[src/rtl/fetch_sequencer_if.sv]
// Bus bundle between the fetch sequencer, its ROM and its decoder.
// The slave side is the sequencer; the master side is the ROM/decoder environment.
interface fetch_sequencer_if;
  logic        run;
  logic        step;
  logic [7:0]  romData;
  logic        doJump;
  logic [7:0]  jumpTarget;
  logic        immUsed;
  logic [7:0]  pc;
  logic [7:0]  ir;
  logic        execute;
  logic        halted;
  logic [15:0] instrCount;

  modport master (
    output run, step, romData, doJump, jumpTarget, immUsed,
    input  pc, ir, execute, halted, instrCount
  );

  modport slave (
    input  run, step, romData, doJump, jumpTarget, immUsed,
    output pc, ir, execute, halted, instrCount
  );
endinterface

[src/rtl/fetch_sequencer.sv]
// Two-cycle FETCH/EXEC instruction sequencer with free-run, single-step and
// jump-to-self halt detection.
module fetch_sequencer #(
  parameter logic [7:0] RESET_PC = 8'h00
) (
  input  logic             clk,
  input  logic             resetBar,
  fetch_sequencer_if.slave bus
);

  typedef enum logic [1:0] {
    S_IDLE  = 2'd0,
    S_FETCH = 2'd1,
    S_EXEC  = 2'd2,
    S_HALT  = 2'd3
  } state_t;

  state_t      r_state;
  state_t      w_state_next;
  logic [7:0]  r_pc;
  logic [7:0]  r_ir;
  logic [7:0]  r_instr_addr;
  logic [15:0] r_instr_count;
  logic        r_step_pending;
  logic        r_step_prev;
  logic        w_step_edge;
  logic        w_step_clear;
  logic        w_self_jump;

  assign w_step_edge = bus.step & ~r_step_prev;
  assign w_self_jump = bus.doJump && (bus.jumpTarget == r_instr_addr);

  // NOTE: every variable written here gets a default first, so no path can infer a latch.
  always_comb begin
    w_state_next = r_state;
    w_step_clear = 1'b0;
    case (r_state)
      S_IDLE: begin
        if (bus.run || r_step_pending) begin
          w_state_next = S_FETCH;
          w_step_clear = ~bus.run;
        end
      end
      S_FETCH: w_state_next = S_EXEC;
      S_EXEC: begin
        if (w_self_jump)  w_state_next = S_HALT;
        else if (bus.run) w_state_next = S_FETCH;
        else              w_state_next = S_IDLE;
      end
      S_HALT:  w_state_next = S_HALT;
      default: w_state_next = S_IDLE;
    endcase
  end

  // NOTE: sequential state uses non-blocking assignments so all registers
  // update from pre-edge values regardless of statement order.
  always_ff @(posedge clk or negedge resetBar) begin
    if (!resetBar) begin
      r_state        <= S_IDLE;
      r_pc           <= RESET_PC;
      r_ir           <= 8'h00;
      r_instr_addr   <= 8'h00;
      r_instr_count  <= 16'h0000;
      r_step_pending <= 1'b0;
      r_step_prev    <= 1'b0;
    end else begin
      r_state     <= w_state_next;
      r_step_prev <= bus.step;

      // Only one step is remembered; further edges while pending are dropped.
      if (w_step_clear)
        r_step_pending <= 1'b0;
      else if (w_step_edge && (r_state != S_HALT))
        r_step_pending <= 1'b1;

      case (r_state)
        S_FETCH: begin
          r_ir         <= bus.romData;
          r_instr_addr <= r_pc;
          r_pc         <= r_pc + 8'd1;
        end
        S_EXEC: begin
          if (bus.doJump)       r_pc <= bus.jumpTarget;
          else if (bus.immUsed) r_pc <= r_pc + 8'd1;
          r_instr_count <= r_instr_count + 16'd1;
        end
        default: ;
      endcase
    end
  end

  assign bus.pc         = r_pc;
  assign bus.ir         = r_ir;
  assign bus.instrCount = r_instr_count;
  assign bus.execute    = (r_state == S_EXEC);
  assign bus.halted     = (r_state == S_HALT);

endmodule

[src/flat_wrapper.sv]
// flat-port wrapper written by rule: the top's interface ports become plain ports
module fetch_sequencer_flat 
#(
  parameter logic [7:0] RESET_PC = 8'h00
)
  (clk, resetBar, bus_run, bus_step, bus_romData, bus_doJump, bus_jumpTarget, bus_immUsed, bus_pc, bus_ir, bus_execute, bus_halted, bus_instrCount);
  fetch_sequencer_if bus_i ();
  input  logic clk;
  input  logic resetBar;
  input wire logic [$bits(bus_i.run)-1:0] bus_run;
  input wire logic [$bits(bus_i.step)-1:0] bus_step;
  input wire logic [$bits(bus_i.romData)-1:0] bus_romData;
  input wire logic [$bits(bus_i.doJump)-1:0] bus_doJump;
  input wire logic [$bits(bus_i.jumpTarget)-1:0] bus_jumpTarget;
  input wire logic [$bits(bus_i.immUsed)-1:0] bus_immUsed;
  output wire logic [$bits(bus_i.pc)-1:0] bus_pc;
  output wire logic [$bits(bus_i.ir)-1:0] bus_ir;
  output wire logic [$bits(bus_i.execute)-1:0] bus_execute;
  output wire logic [$bits(bus_i.halted)-1:0] bus_halted;
  output wire logic [$bits(bus_i.instrCount)-1:0] bus_instrCount;
  assign bus_i.run = bus_run;
  assign bus_i.step = bus_step;
  assign bus_i.romData = bus_romData;
  assign bus_i.doJump = bus_doJump;
  assign bus_i.jumpTarget = bus_jumpTarget;
  assign bus_i.immUsed = bus_immUsed;
  assign bus_pc = bus_i.pc;
  assign bus_ir = bus_i.ir;
  assign bus_execute = bus_i.execute;
  assign bus_halted = bus_i.halted;
  assign bus_instrCount = bus_i.instrCount;
  fetch_sequencer #(.RESET_PC(RESET_PC)) u_core (.clk(clk), .resetBar(resetBar), .bus(bus_i));
endmodule
[config.mk]
export PLATFORM = asap7
export DESIGN_NAME = fetch_sequencer_flat
export DESIGN_NICKNAME = d
export VERILOG_FILES = /design/src/rtl/fetch_sequencer_if.sv /design/src/rtl/fetch_sequencer.sv /design/src/flat_wrapper.sv
export SDC_FILE = /design/constraint.sdc
export NUM_CORES = 1
export LEC_CHECK = 0
export BUFFER_PORTS_ARGS = -buffer_cell BUFx2_ASAP7_75t_R
export CAP_MARGIN = 20
export CORE_MARGIN = 1
export CORE_UTILIZATION = 48
export CORNER = WC
export CTS_CLUSTER_DIAMETER = 8
export DETAILED_ROUTE_END_ITERATION = 6
export PLACE_DENSITY = 0.69
export SETUP_SLACK_MARGIN = 2.0
export SYNTH_ARGS = -nofsm -noshare
export SYNTH_HDL_FRONTEND = slang
export SYNTH_SLANG_ARGS = --single-unit
[constraint.sdc]
# times in ps, capacitances in fF
create_clock -name clk -period 1040 [get_ports clk]
set_clock_uncertainty 5 [all_clocks]
set_input_delay 208 -clock clk [delete_from_list [all_inputs] [get_ports clk]]
set_output_delay 208 -clock clk [all_outputs]
set_load 2 [all_outputs]
Word-level counts from Yosys, hierarchy flattened
Cells that the tools add are included.
{ "classes": {"add_sub_neg": 2, "eq_ne": 7, "mux": 11, "n_bitwise": 3, "n_reduce_logical": 7} }
{ "ops": {"columns": ["operator", "n"], "rows": [
  ["16-bit by 1-bit adder with 16-bit output (second input constant)", 1],
  ["8-bit 2-to-1 mux", 2],
  ["8-bit case mux with 2 select lines", 1],
  ["8-bit by 1-bit adder with 8-bit output (second input constant)", 1],
  ["8-bit == test", 1],
  ["2-bit case mux with 4 select lines", 1],
  ["1-bit 2-to-1 mux", 5],
  ["2-bit == test (second input constant)", 2],
  ["2-bit 2-to-1 mux", 2],
  ["2-bit nonzero test", 2],
  ["3-bit != test (second input constant)", 1],
  ["2-bit by 1-bit == test with 1-bit output (second input constant)", 1],
  ["1-bit logical AND", 2],
  ["2-bit zero test", 1],
  ["2-bit by 1-bit != test with 1-bit output (second input constant)", 1],
  ["2-bit != test (second input constant)", 1],
  ["1-bit NOT", 2],
  ["2-bit AND reduction", 1],
  ["1-bit AND", 1],
  ["1-bit logical OR", 1]
]} }
{ "totals": {"ff_bits": 44, "inputBits": 22, "out_inout_bits": 34, "elab_cells": 37} }

Longest topological paths before layout
Gate-level depths: netlist (run 1).
{ "depth": {"ltp_word": 5, "depth_mapped": 7, "mapped_depth_nobuf": 5} }

Worst setup path after synthesis (run 1)
Ideal clock, no wire load.
{ "synth_path": {"path_kind": "register to register", "startpoint": "register u_core.r_state[0]", "endpoint": "register u_core.r_instr_count[15] (netlist: u_core.bus.instrCount[15])", "setup_time_ps": 38.0, "arrival_ps": 435.2, "required_time_ps": 997.0, "setup_slack_ps": 561.8, "path_stages_with_launch": 7, "path_buffers": 1, "period_less_slack_ps": 478.2, "cell_sequence": "DFFASRHQNx1 INVx2 OR5x1 OR5x1 BUFx3 OR5x1 XNOR2x1"} }
{ "synth_via": {"elab_chain_len": 1} }
{ "synth_lines": {"columns": ["item", "line", "source"], "rows": [
  ["start, declared", "fetch_sequencer.sv:18", "state_t r_state;"],
  ["start signal, assigned", "fetch_sequencer.sv:67", "r_state <= w_state_next;"],
  ["2-bit == test", "fetch_sequencer.sv:76", "case (r_state)"],
  ["end signal, assigned", "fetch_sequencer.sv:85", "r_instr_count <= r_instr_count + 16'd1;"],
  ["end, declared", "fetch_sequencer.sv:23", "logic [15:0] r_instr_count;"]
]} }
Every way passes these cells.
A chain may end at the register's enable or synchronous reset.

Worst setup path after layout (run 1)
{ "layout_path": {"startpoint": "register u_core.r_state[1]", "endpoint": "output port bus_execute"} }
{ "layout_via": {"elab_chain_len": 1} }
{ "layout_lines": {"columns": ["item", "line", "source"], "rows": [
  ["2-bit == test", "fetch_sequencer.sv:95", "assign bus.execute = (r_state == S_EXEC);"],
  ["end, declared", "flat_wrapper.sv:18", "output wire logic [$bits(bus_i.execute)-1:0] bus_execute;"]
]} }
Every way passes these cells.

==> summary.txt, run 1 <==
CP endpoint kind = output port
final setup margin = 421 ps
die area = 106 um^2
Final Hold Viols = 0
fraction of layout cells with a size suffix above 1 = 36.5%
root buf cell = BUFx2
pin count of the biggest net entering global routing = 26
VDD IR-drop max = 1.23 mV
setup bufs post-CTS = 0
sequential cell area fraction in the yosys report = 50.7%
count of final max-slew check failures = 0
fillers = 406
all-layer global routing usage = 7.09%
Setup CP Type = register to output port
worst stage delay on the critical path = 173 ps
Synth Instances = 219
Initial Util = 49.5%
clk slew on worst S/H paths = 60 ps
Die X = 10.3 um
Detailed Route WL = 603 um
Avg Synthesized Cell Area = 0.150 um^2
total grt overflow = 0
Pre-Repair DR Iteration Count = 2
Die Ht = 10.3 um
PwrDens = 4390 nW/um^2
first-pass GRT wire length = 989 um
Leak Pwr = 384 nW
clock buffer depth = 2
First DRT Iteration DRCs = 31
Synth Register Bits = 44
worst-skew pair later-pin latency = 81 ps
CTS tree = built
vias = 2215
crit path max-delay cell type = DFFASRHQNx1
CP startpoint kind = register
I/O pin count = 56
htree depth = 2
Area Overhead vs Synth = 23.7%
synthesized cell area = 32.9 um^2
Max Cap Violations = 0
Hold Startpoint = u_core.bus.pc[5]
Slew headroom = 43.3%
Num CTS Buffers = 5
Setup crit end = bus_execute
worst r2r src = u_core.r_state[1]
placement row count = 30
# nets final = 339
CTS Sinks = 44
Overall Power = 179 uW
# diodes = 0
worst reg-to-reg setup slack = 501 ps
Final HPWL DP = 471 um
Final Cycle Share = 59.5%
core area = 66.5 um^2
setup_tns = 0 ps
depth of the most critical reg-to-reg path = 4
routed len/inst = 1.60 um
Final GP Congestion = 0.513
IO Port Bufs = 55
CP arrival = 406 ps
Critical Path RT = 827 ps
Synth cell types = 30
RSZ-0062 raised after global routing = false
number of routed nets with antenna violations = 0
Worst Setup SP = u_core.r_state[1]
Yosys warnings = 1
vias per cell = 5.86
Post-CTS Resized = 0
r2r endpoint = u_core.bus.instrCount[13]
Least-Margin Pin Slew = 181 ps
CTS Hold Buffers Added = 0
DRC errors left = 0
Place WS = 504 ps
CP cell instances = INVx1, AND2x2, BUFx2
vias in the first global route = 2180
status = completed
final setup vio count = 0
post-layout min period = 619 ps
CP max FO = 17
achievable frequency = 1620 MHz
worst hold-check path type = register to register
## sequential cells by signal (all words and copies together), names as in the netlist
name / cells
u_core.r_step_prev: 1
u_core.r_instr_addr: 8
u_core.r_step_pending: 1
u_core.bus.pc: 8
u_core.r_state: 2
u_core.bus.ir: 8
u_core.bus.instrCount: 16
## cell type report
class / count / area [um^2] / share of cell area (%)
multi-input combinational: 128 / 13.9 / 34.1
inverter: 37 / 1.63 / 4.01
clock buffer: 7 / 0.642 / 1.57
clock inverter: 1 / 0.0729 / 0.179
tie: 44 / 1.92 / 4.72
tap: 60 / 1.75 / 4.29
sequential: 44 / 16.7 / 40.9
timing repair buffer: 57 / 4.16 / 10.2
## worst max-delay path, delay by kind of cell, from the launching register on
| family | cells | cell delay (ps) |
|---|---|---|
| buffers and inverters | 2 | 96 |
| DFF | 1 | 173 |
| and+or+nand+nor | 1 | 55 |
## placed cells by master (no fill, tap or decap), types with 2 or more instances in the layout
master | Yosys | layout
AND3x1 | 10 | 10
OR4x1 | 6 | 6
TIEHIx1 | 1 | 44
BUFx2 | 7 | 63
OA21x2 | 15 | 15
OAI21x1 | 7 | 7
NAND2x1 | 9 | 9
AO21x1 | 18 | 18
XNOR2x2 | 10 | 10
AND2x2 | 8 | 8
AOI22x1 | 2 | 2
OR5x1 | 3 | 3
INVx1 | 36 | 36
XNOR2x1 | 3 | 3
XOR2x2 | 8 | 8
OR2x2 | 7 | 7
AO32x1 | 2 | 2
OR3x1 | 8 | 8
NOR2x1 | 4 | 4
DFFASRHQNx1 | 44 | 44
## stage by stage
step / util, % / instances / hold slack, ps / cell area, um^2
floorplan: - / 262 / 79.1 / 34.8
CTS: 61.3 / 378 / 84.7 / 40.7
finish: 61.3 / 378 / 85.2 / 40.7
global route: 61.3 / 378 / 89.3 / 40.7
detailed placement: 60.2 / 370 / 86.1 / 40.0
global placement: 60.2 / 370 / 84.6 / 40.0
## routing by layer
| metal | routed length, um | up-vias | part of all wire, % | track usage, % |
|---|---|---|---|---|
| M1 | - | 862 | - | - |
| M2 | 226 | 1196 | 37 | 15.3 |
| M3 | 294 | 123 | 49 | 14.2 |
| M4 | 53 | 34 | 8.8 | 2.77 |
| M5 | 28 | 0 | 4.6 | 2.49 |
| M6 | 0 | 0 | 0 | 0 |
| M7 | 0 | - | 0 | 0 |
## cells by family (layout without fill, tap and decap cells)
kind of cell / after synthesis / in the layout / synth area share, %
AO/OA/AOI/OAI: 49 / 49 / 15.5
XOR/XNOR: 21 / 21 / 10.4
buffers and inverters: 46 / 102 / 7.04
flip-flops: 44 / 44 / 50.7
other: 1 / 44 / 0.133
AND/OR/NAND/NOR: 58 / 58 / 16.3
## Yosys cell counts (all sizes together)
cell       count  area share, %
AND2           8            2.1
AND3          10            2.7
AND4           1           0.31
AND5           1           0.35
AO21          18            4.8
AO22           1           0.40
AO221          1           0.44
AO32           2           0.71
AOI21          1           0.35
AOI22          2           0.89
BUF            9            2.1
DFFASRHQN     44             51
INV           37            5.0
NAND2          9            2.4
NOR2           4            1.1
NOR3           1           0.49
OA21          15            4.7
OA211          1           0.35
OA22           1           0.44
OAI21          7            2.5
OR2            7            1.9
OR3            8            2.1
OR4            6            1.9
OR5            3            1.1
TIEHI          1           0.13
XNOR2         13            6.5
XOR2           8            3.9
## where the power goes
part / internal (mW) / switching (mW) / total (mW) / leakage (nW)
Sequential: 0.0565 / 0.0129 / 0.0695 / 101
Combinational: 0.0460 / 0.0428 / 0.0891 / 273
Clock: 0.00809 / 0.0123 / 0.0204 / 11.0
## how the worst min path moves through the flow
| stage | to | slack [ps] | depth (start not counted) |
|---|---|---|---|
| 4_1_cts | u_core.bus.pc[5] | 85 | 1 |
| 6_report | u_core.bus.pc[5] | 85 | 1 |
| 3_3_place_gp | u_core.bus.pc[5] | 85 | 1 |
| 3_5_place_dp | u_core.bus.pc[5] | 86 | 1 |
| 2_1_floorplan | u_core.bus.pc[5] | 79 | 1 |
| 5_1_grt | u_core.bus.pc[5] | 89 | 1 |
Note: power is estimated with default switching activity, not from simulation.
==> run 2, diff against run 1 <==
--- a/config.mk
+++ b/config.mk
@@ -12,7 +12,7 @@
 export CORNER = WC
 export CTS_CLUSTER_DIAMETER = 8
 export DETAILED_ROUTE_END_ITERATION = 6
-export PLACE_DENSITY = 0.69
+export PLACE_DENSITY = 0.72
 export SETUP_SLACK_MARGIN = 2.0
 export SYNTH_ARGS = -nofsm -noshare
 export SYNTH_HDL_FRONTEND = slang
==> constraint.sdc (replaced) <==
# times in ps, capacitances in fF
create_clock -name clk -period 498 [get_ports clk]
set_clock_uncertainty 5 [all_clocks]
set_input_delay 99.6 -clock clk [delete_from_list [all_inputs] [get_ports clk]]
set_output_delay 99.6 -clock clk [all_outputs]
set_load 2 [all_outputs]
==> run 2 against run 1 <==
Effect of this change: critical path depth rose by 1; final cell count rose by 2.1%; setup slack got worse by 400 ps; critical endpoint unchanged.
==> summary.txt, run 2 (synthesis gave the netlist of run 1 again) <==
Die Ht = 10.3 um (unchanged)
# diodes = 0 (unchanged)
Reg area = 16.7 um^2 (unchanged)
pin count of the biggest net entering global routing = 30 (was 26)
Leak Pwr = 394 nW (was 384 nW)
Final Cycle Share = 94.9%
Overall Power = 380 uW (was 179 uW)
CTS Sinks = 44 (unchanged)
vias = 2261 (was 2215)
CTS tree = built (unchanged)
core area = 66.5 um^2 (unchanged)
RSZ-0062 raised after global routing = false (unchanged)
worst reg-to-reg setup slack = 40 ps (was 501 ps)
placement row count = 30 (unchanged)
Final GP Congestion = 0.526 (was 0.513)
CP arrival = 368 ps (was 406 ps)
root buf cell = BUFx2 (unchanged)
# nets final = 347 (was 339)
Max Cap Violations = 0 (unchanged)
worst hold-check path type = input port to register (was register to register)
Setup CP Type = register to output port (unchanged)
IO Port Bufs = 55 (unchanged)
VDD IR-drop max = 2.26 mV (was 1.23 mV)
Place WS = 46.0 ps (was 504 ps)
number of routed nets with antenna violations = 0 (unchanged)
final hold slack = 27.9 ps (was 85.2 ps)
htree depth = 2 (unchanged)
Final HPWL DP = 457 um (was 471 um)
commonest non-fill, non-tap cell in the layout = BUFx2 (unchanged)
post-route cell area = 41.4 um^2 (was 40.7 um^2)
routed len/inst = 1.54 um (was 1.60 um)
count of final max-slew check failures = 0 (unchanged)
final setup vio count = 0 (unchanged)
all-layer global routing usage = 7.12% (was 7.09%)
First DRT Iteration DRCs = 53 (was 31)
post-layout min period = 473 ps
vias per cell = 5.86 (about the same)
clk slew on worst S/H paths = 67 ps (was 60 ps)
Area Overhead vs Synth = 25.7% (was 23.7%)
Slew headroom = 36.3% (was 43.3%)
setup_tns = 0 ps (unchanged)
achievable frequency = 2120 MHz
Die X = 10.3 um (unchanged)
setup bufs post-CTS = 0 (unchanged)
vias in the first global route = 2223 (was 2180)
worst-skew pair later-pin latency = 83 ps (was 81 ps)
first-pass GRT wire length = 994 um (was 989 um)
most frequent cells in the layout = 68 x BUFx2, 44 x DFFASRHQNx1, 44 x TIEHIx1 (was 63 x BUFx2, 44 x DFFASRHQNx1, 44 x TIEHIx1)
Placed Cells incl. Taps = 377 (was 370)
die area = 106 um^2 (unchanged)
I/O pin count = 56 (unchanged)
DRC errors left = 0 (unchanged)
Critical Path RT = 393 ps (was 827 ps)
final setup margin = 25.2 ps (was 421 ps)
total grt overflow = 0 (unchanged)
Initial Util = 49.5% (unchanged)
PwrDens = 9170 nW/um^2 (was 4390 nW/um^2)
Pre-Repair DR Iteration Count = 4 (was 2)
fillers = 380 (was 406)
fraction of layout cells with a size suffix above 1 = 38.0% (was 36.5%)
Detailed Route WL = 594 um (was 603 um)
Post-DP Area = 40.6 um^2 (was 40.0 um^2)
status = completed (unchanged)
area of the multi-input gates = 13.9 um^2 (unchanged)
max reg flops = 16 (unchanged)
Layout Cells excl Fill = 386 (was 378)
Final Hold Viols = 0 (unchanged)
post-layout util = 62.2% (was 61.3%)
CP startpoint kind = register (unchanged)
Least-Margin Pin Slew = 204 ps (was 181 ps)
CP endpoint kind = output port (unchanged)
Num CTS Buffers = 5 (unchanged)
CP max FO = 16 (was 17)
clock buffer depth = 2 (unchanged)
## run 2: changes by cell type in the layout (fill, tap and decap cells not counted)
cell    previous run  this run
BUFx10             1         0
BUFx2             63        68
BUFx3              0         1
BUFx5              0         1
BUFx8              0         1
INVx5              0         1
## run 2: cell type report
type                            count  share of cell area, %
Tap cell                           60                   4.23
Timing Repair Buffer               65                   11.6
Inverter                           37                   3.95
Clock inverter                      2                  0.423
Clock buffer                        6                   1.30
Tie cell                           44                   4.65
Sequential cell                    44                   40.3
Multi-Input combinational cell    128                   33.5
## run 2: repair_timing
action                                 CTS  global route
gates resized for setup                  0             1
endpoints found under the hold margin    1             0
setup endpoints to repair                0             1
hold buffers                             1             0
## run 2: worst paths after layout
check,start,endpoint,depth (start not counted)
worst max-delay path,u_core.r_state[1],bus_execute,4
worst min-delay path,bus_step,u_core.r_step_prev,2
worst max register to register,u_core.bus.instrCount[2],u_core.bus.instrCount[15],4
worst min register to register,u_core.bus.pc[5],u_core.bus.pc[5],1
max in group asynchronous,resetBar,u_core.bus.instrCount[0],2
min in group asynchronous,resetBar,u_core.r_instr_addr[0],1
## run 2: worst max-delay path: stages, from the launching register on
cell	delay (ps)
DFFASRHQNx1	106
BUFx3	55
INVx1	34
AND2x2	49
BUFx2	39
## run 2: power by group
group | internal (mW) | switching (mW) | total [mW]
clock | 0.0153 | 0.0277 | 0.0430
sequential | 0.118 | 0.0212 | 0.139
combinational | 0.101 | 0.0963 | 0.197
## run 2: routing by layer
layer  part of all wire, %  vias up  routed length [um]  global-route usage (%)
M1                       -      879                   -                       -
M2                      39     1210                 231                    15.4
M3                      46      142                 271                    13.8
M4                      11       30                  63                    2.96
M5                     4.5        0                  27                    2.92
M6                       0        0                   0                       0
M7                       0        -                   0                       0
==> run 3, diff against run 2 <==
--- a/config.mk
+++ b/config.mk
@@ -8,11 +8,11 @@
 export BUFFER_PORTS_ARGS = -buffer_cell BUFx2_ASAP7_75t_R
 export CAP_MARGIN = 20
 export CORE_MARGIN = 1
-export CORE_UTILIZATION = 48
+export CORE_UTILIZATION = 45
 export CORNER = WC
 export CTS_CLUSTER_DIAMETER = 8
 export DETAILED_ROUTE_END_ITERATION = 6
-export PLACE_DENSITY = 0.72
+export PLACE_DENSITY = 0.68
 export SETUP_SLACK_MARGIN = 2.0
 export SYNTH_ARGS = -nofsm -noshare
 export SYNTH_HDL_FRONTEND = slang
==> constraint.sdc (replaced) <==
# times in ps, capacitances in fF
create_clock -name clk -period 400 [get_ports clk]
set_clock_uncertainty 5 [all_clocks]
set_input_delay 80 -clock clk [delete_from_list [all_inputs] [get_ports clk]]
set_output_delay 80 -clock clk [all_outputs]
set_load 2 [all_outputs]
==> run 3 against run 2 <==
Effect of this change: the flow now finishes with violations (setup timing); register-to-register slack got worse by 87 ps; non-clock buffer count up 28; sequential power increased by 22%; global-route usage increased by 0.23 points; combinational power rose by 53%; final area grew 7.0%; highest routed layer unchanged; utilization is 0.16 points higher; power is 36% higher; clock power is 5.1% higher; routed wire length up 7.9%.
==> summary.txt, run 3 (synthesis gave the netlist of run 1 again) <==
final setup vio count = 12 (was 0)
clk slew on worst S/H paths = 63 ps (was 67 ps)
worst hold-check path type = input port to register (unchanged)
Die Ht = 10.6 um (was 10.3 um)
core area = 71.0 um^2 (was 66.5 um^2)
CTS Sinks = 44 (unchanged)
CTS tree = built (unchanged)
VDD IR-drop max = 3.58 mV (was 2.26 mV)
vias = 2448 (was 2261)
first-pass GRT wire length = 1050 um (was 994 um)
worst reg-to-reg setup slack = -47 ps (was 40 ps)
Die X = 10.6 um (was 10.3 um)
IO Port Bufs = 55 (unchanged)
Sw Ratio = 37.4% (was 38.3%)
Initial Util = 46.4% (was 49.5%)
all-layer global routing usage = 7.34% (was 7.12%)
Slew headroom = 37.3% (was 36.3%)
Critical Path RT = 452 ps (was 393 ps)
achievable frequency = 2240 MHz
Combinational Power Share = 58.4% (was 52.0%)
Final GP Congestion = 0.502 (was 0.526)
vias in the first global route = 2291 (was 2223)
CP max FO = 8 (was 16)
root buf cell = BUFx2 (unchanged)
post-layout util = 62.4% (was 62.2%)
max reg flops = 16 (unchanged)
First DRT Iteration DRCs = 56 (was 53)
# diodes = 0 (unchanged)
Overall Power = 516 uW (was 380 uW)
routed len/inst = 1.54 um (about the same)
power share of the clock group = 8.8% (was 11.3%)
Post-DP Area = 41.8 um^2 (was 40.6 um^2)
RSZ-0062 raised after global routing = true (was false)
failing checks = setup timing
worst-skew pair later-pin latency = 83 ps (about the same)
vias per cell = 5.90 (was 5.86)
count of final max-slew check failures = 0 (unchanged)
number of routed nets with antenna violations = 0 (unchanged)
post-route cell area = 44.3 um^2 (was 41.4 um^2)
CP startpoint kind = register (unchanged)
final hold slack = 11.5 ps (was 27.9 ps)
commonest non-fill, non-tap cell in the layout = BUFx2 (unchanged)
Leak Pwr = 455 nW (was 394 nW)
Pint = 323 uW (was 234 uW)
Detailed Route WL = 641 um (was 594 um)
# nets final = 375 (was 347)
CP endpoint kind = register (was output port)
post-layout min period = 447 ps
PwrDens = 11600 nW/um^2 (was 9170 nW/um^2)
Num CTS Buffers = 5 (unchanged)
status = finished, violations left (was completed)
Place WS = -30.6 ps (was 46.0 ps)
NetSw = 193 uW (was 145 uW)
I/O pin count = 56 (unchanged)
Final Hold Viols = 0 (unchanged)
CP arrival = 499 ps (was 368 ps)
placement row count = 31 (was 30)
Pre-Repair DR Iteration Count = 3 (was 4)
most frequent cells in the layout = 81 x BUFx2, 44 x DFFASRHQNx1, 44 x TIEHIx1 (was 68 x BUFx2, 44 x DFFASRHQNx1, 44 x TIEHIx1)
Final Cycle Share = 112%
Least-Margin Pin Slew = 201 ps (was 204 ps)
Area Overhead vs Synth = 34.5% (was 25.7%)
fraction of layout cells with a size suffix above 1 = 43.6% (was 38.0%)
total grt overflow = 0 (unchanged)
die area = 111 um^2 (was 106 um^2)
DRC errors left = 0 (unchanged)
htree depth = 2 (unchanged)
Final HPWL DP = 471 um (was 457 um)
clock buffer depth = 2 (unchanged)
final setup margin = -46.5 ps (was 25.2 ps)
Max Cap Violations = 0 (unchanged)
Setup CP Type = register to register (was register to output port)
Seq pwr share = 32.9% (was 36.7%)
pin count of the biggest net entering global routing = 45 (was 30)
run 3: cell count changes in the layout (fill, tap and decap cells not counted), sizes merged:
cell and delta:
BUF +27
run 3: worst max-delay path: stages (launching register included):
cell	delay, ps
DFFASRHQNx1	112
BUFx3	38
OR5x1	64
OR5x1	93
OR5x1	89
XNOR2x1	21
run 3: layout make-up:
type / instances / area [um^2]
Tie cell: 44 / 1.92
Fill cell: 418 / 26.7
Clock inverter: 2 / 0.146
Tap cell: 62 / 1.81
Multi-Input combinational cell: 128 / 14.0
Sequential cell: 44 / 16.7
Timing Repair Buffer: 93 / 7.67
Inverter: 37 / 1.68
Clock buffer: 5 / 0.365
run 3: what timing repair did:
action | CTS | global route
cloned | 0 | 0
endpoints found under the hold margin | 1 | 0
hold buffers | 1 | 0
setup buffers | 4 | 11
pin swaps | 6 | 7
setup endpoints to repair | 17 | 18
gates resized for setup | 18 | 10
run 3: power groups by stage:
stage / Sequential [mW] / Combinational, mW / Clock, mW
after floorplan: 0.174 / 0.193 / 0
after CTS: 0.170 / 0.290 / 0.0457
final: 0.170 / 0.301 / 0.0452
after global routing: 0.172 / 0.316 / 0.0485
after global placement: 0.172 / 0.269 / 0
after detailed placement: 0.172 / 0.270 / 0
run 3: final timing paths:
path,start,end,cells past startpoint
setup / recovery,u_core.r_state[1],u_core.bus.instrCount[15],5
hold / removal,bus_step,u_core.r_step_prev,2
setup reg to reg,u_core.r_state[1],u_core.bus.instrCount[15],5
hold reg to reg,u_core.bus.pc[5],u_core.bus.pc[5],1
max in group asynchronous,resetBar,u_core.r_instr_addr[3],2
min in group asynchronous,resetBar,u_core.bus.instrCount[8],2
run 3: layer usage:
metal / GRT usage [%] / vias up / wire length, um
M2: 16.6 / 1315 / 247
M6: 0 / 0 / 0
M1: - / 933 / -
M7: 0 / - / 0
M4: 2.59 / 39 / 57
M5: 2.58 / 0 / 29
M3: 14.2 / 161 / 305
run 3: metrics by stage:
stage                     cells  TNS, ps
after floorplan             262     -462
after global placement      393     -134
after detailed placement    393     -179
after CTS                   405     -309
after global routing        415     -503
final                       415     -360
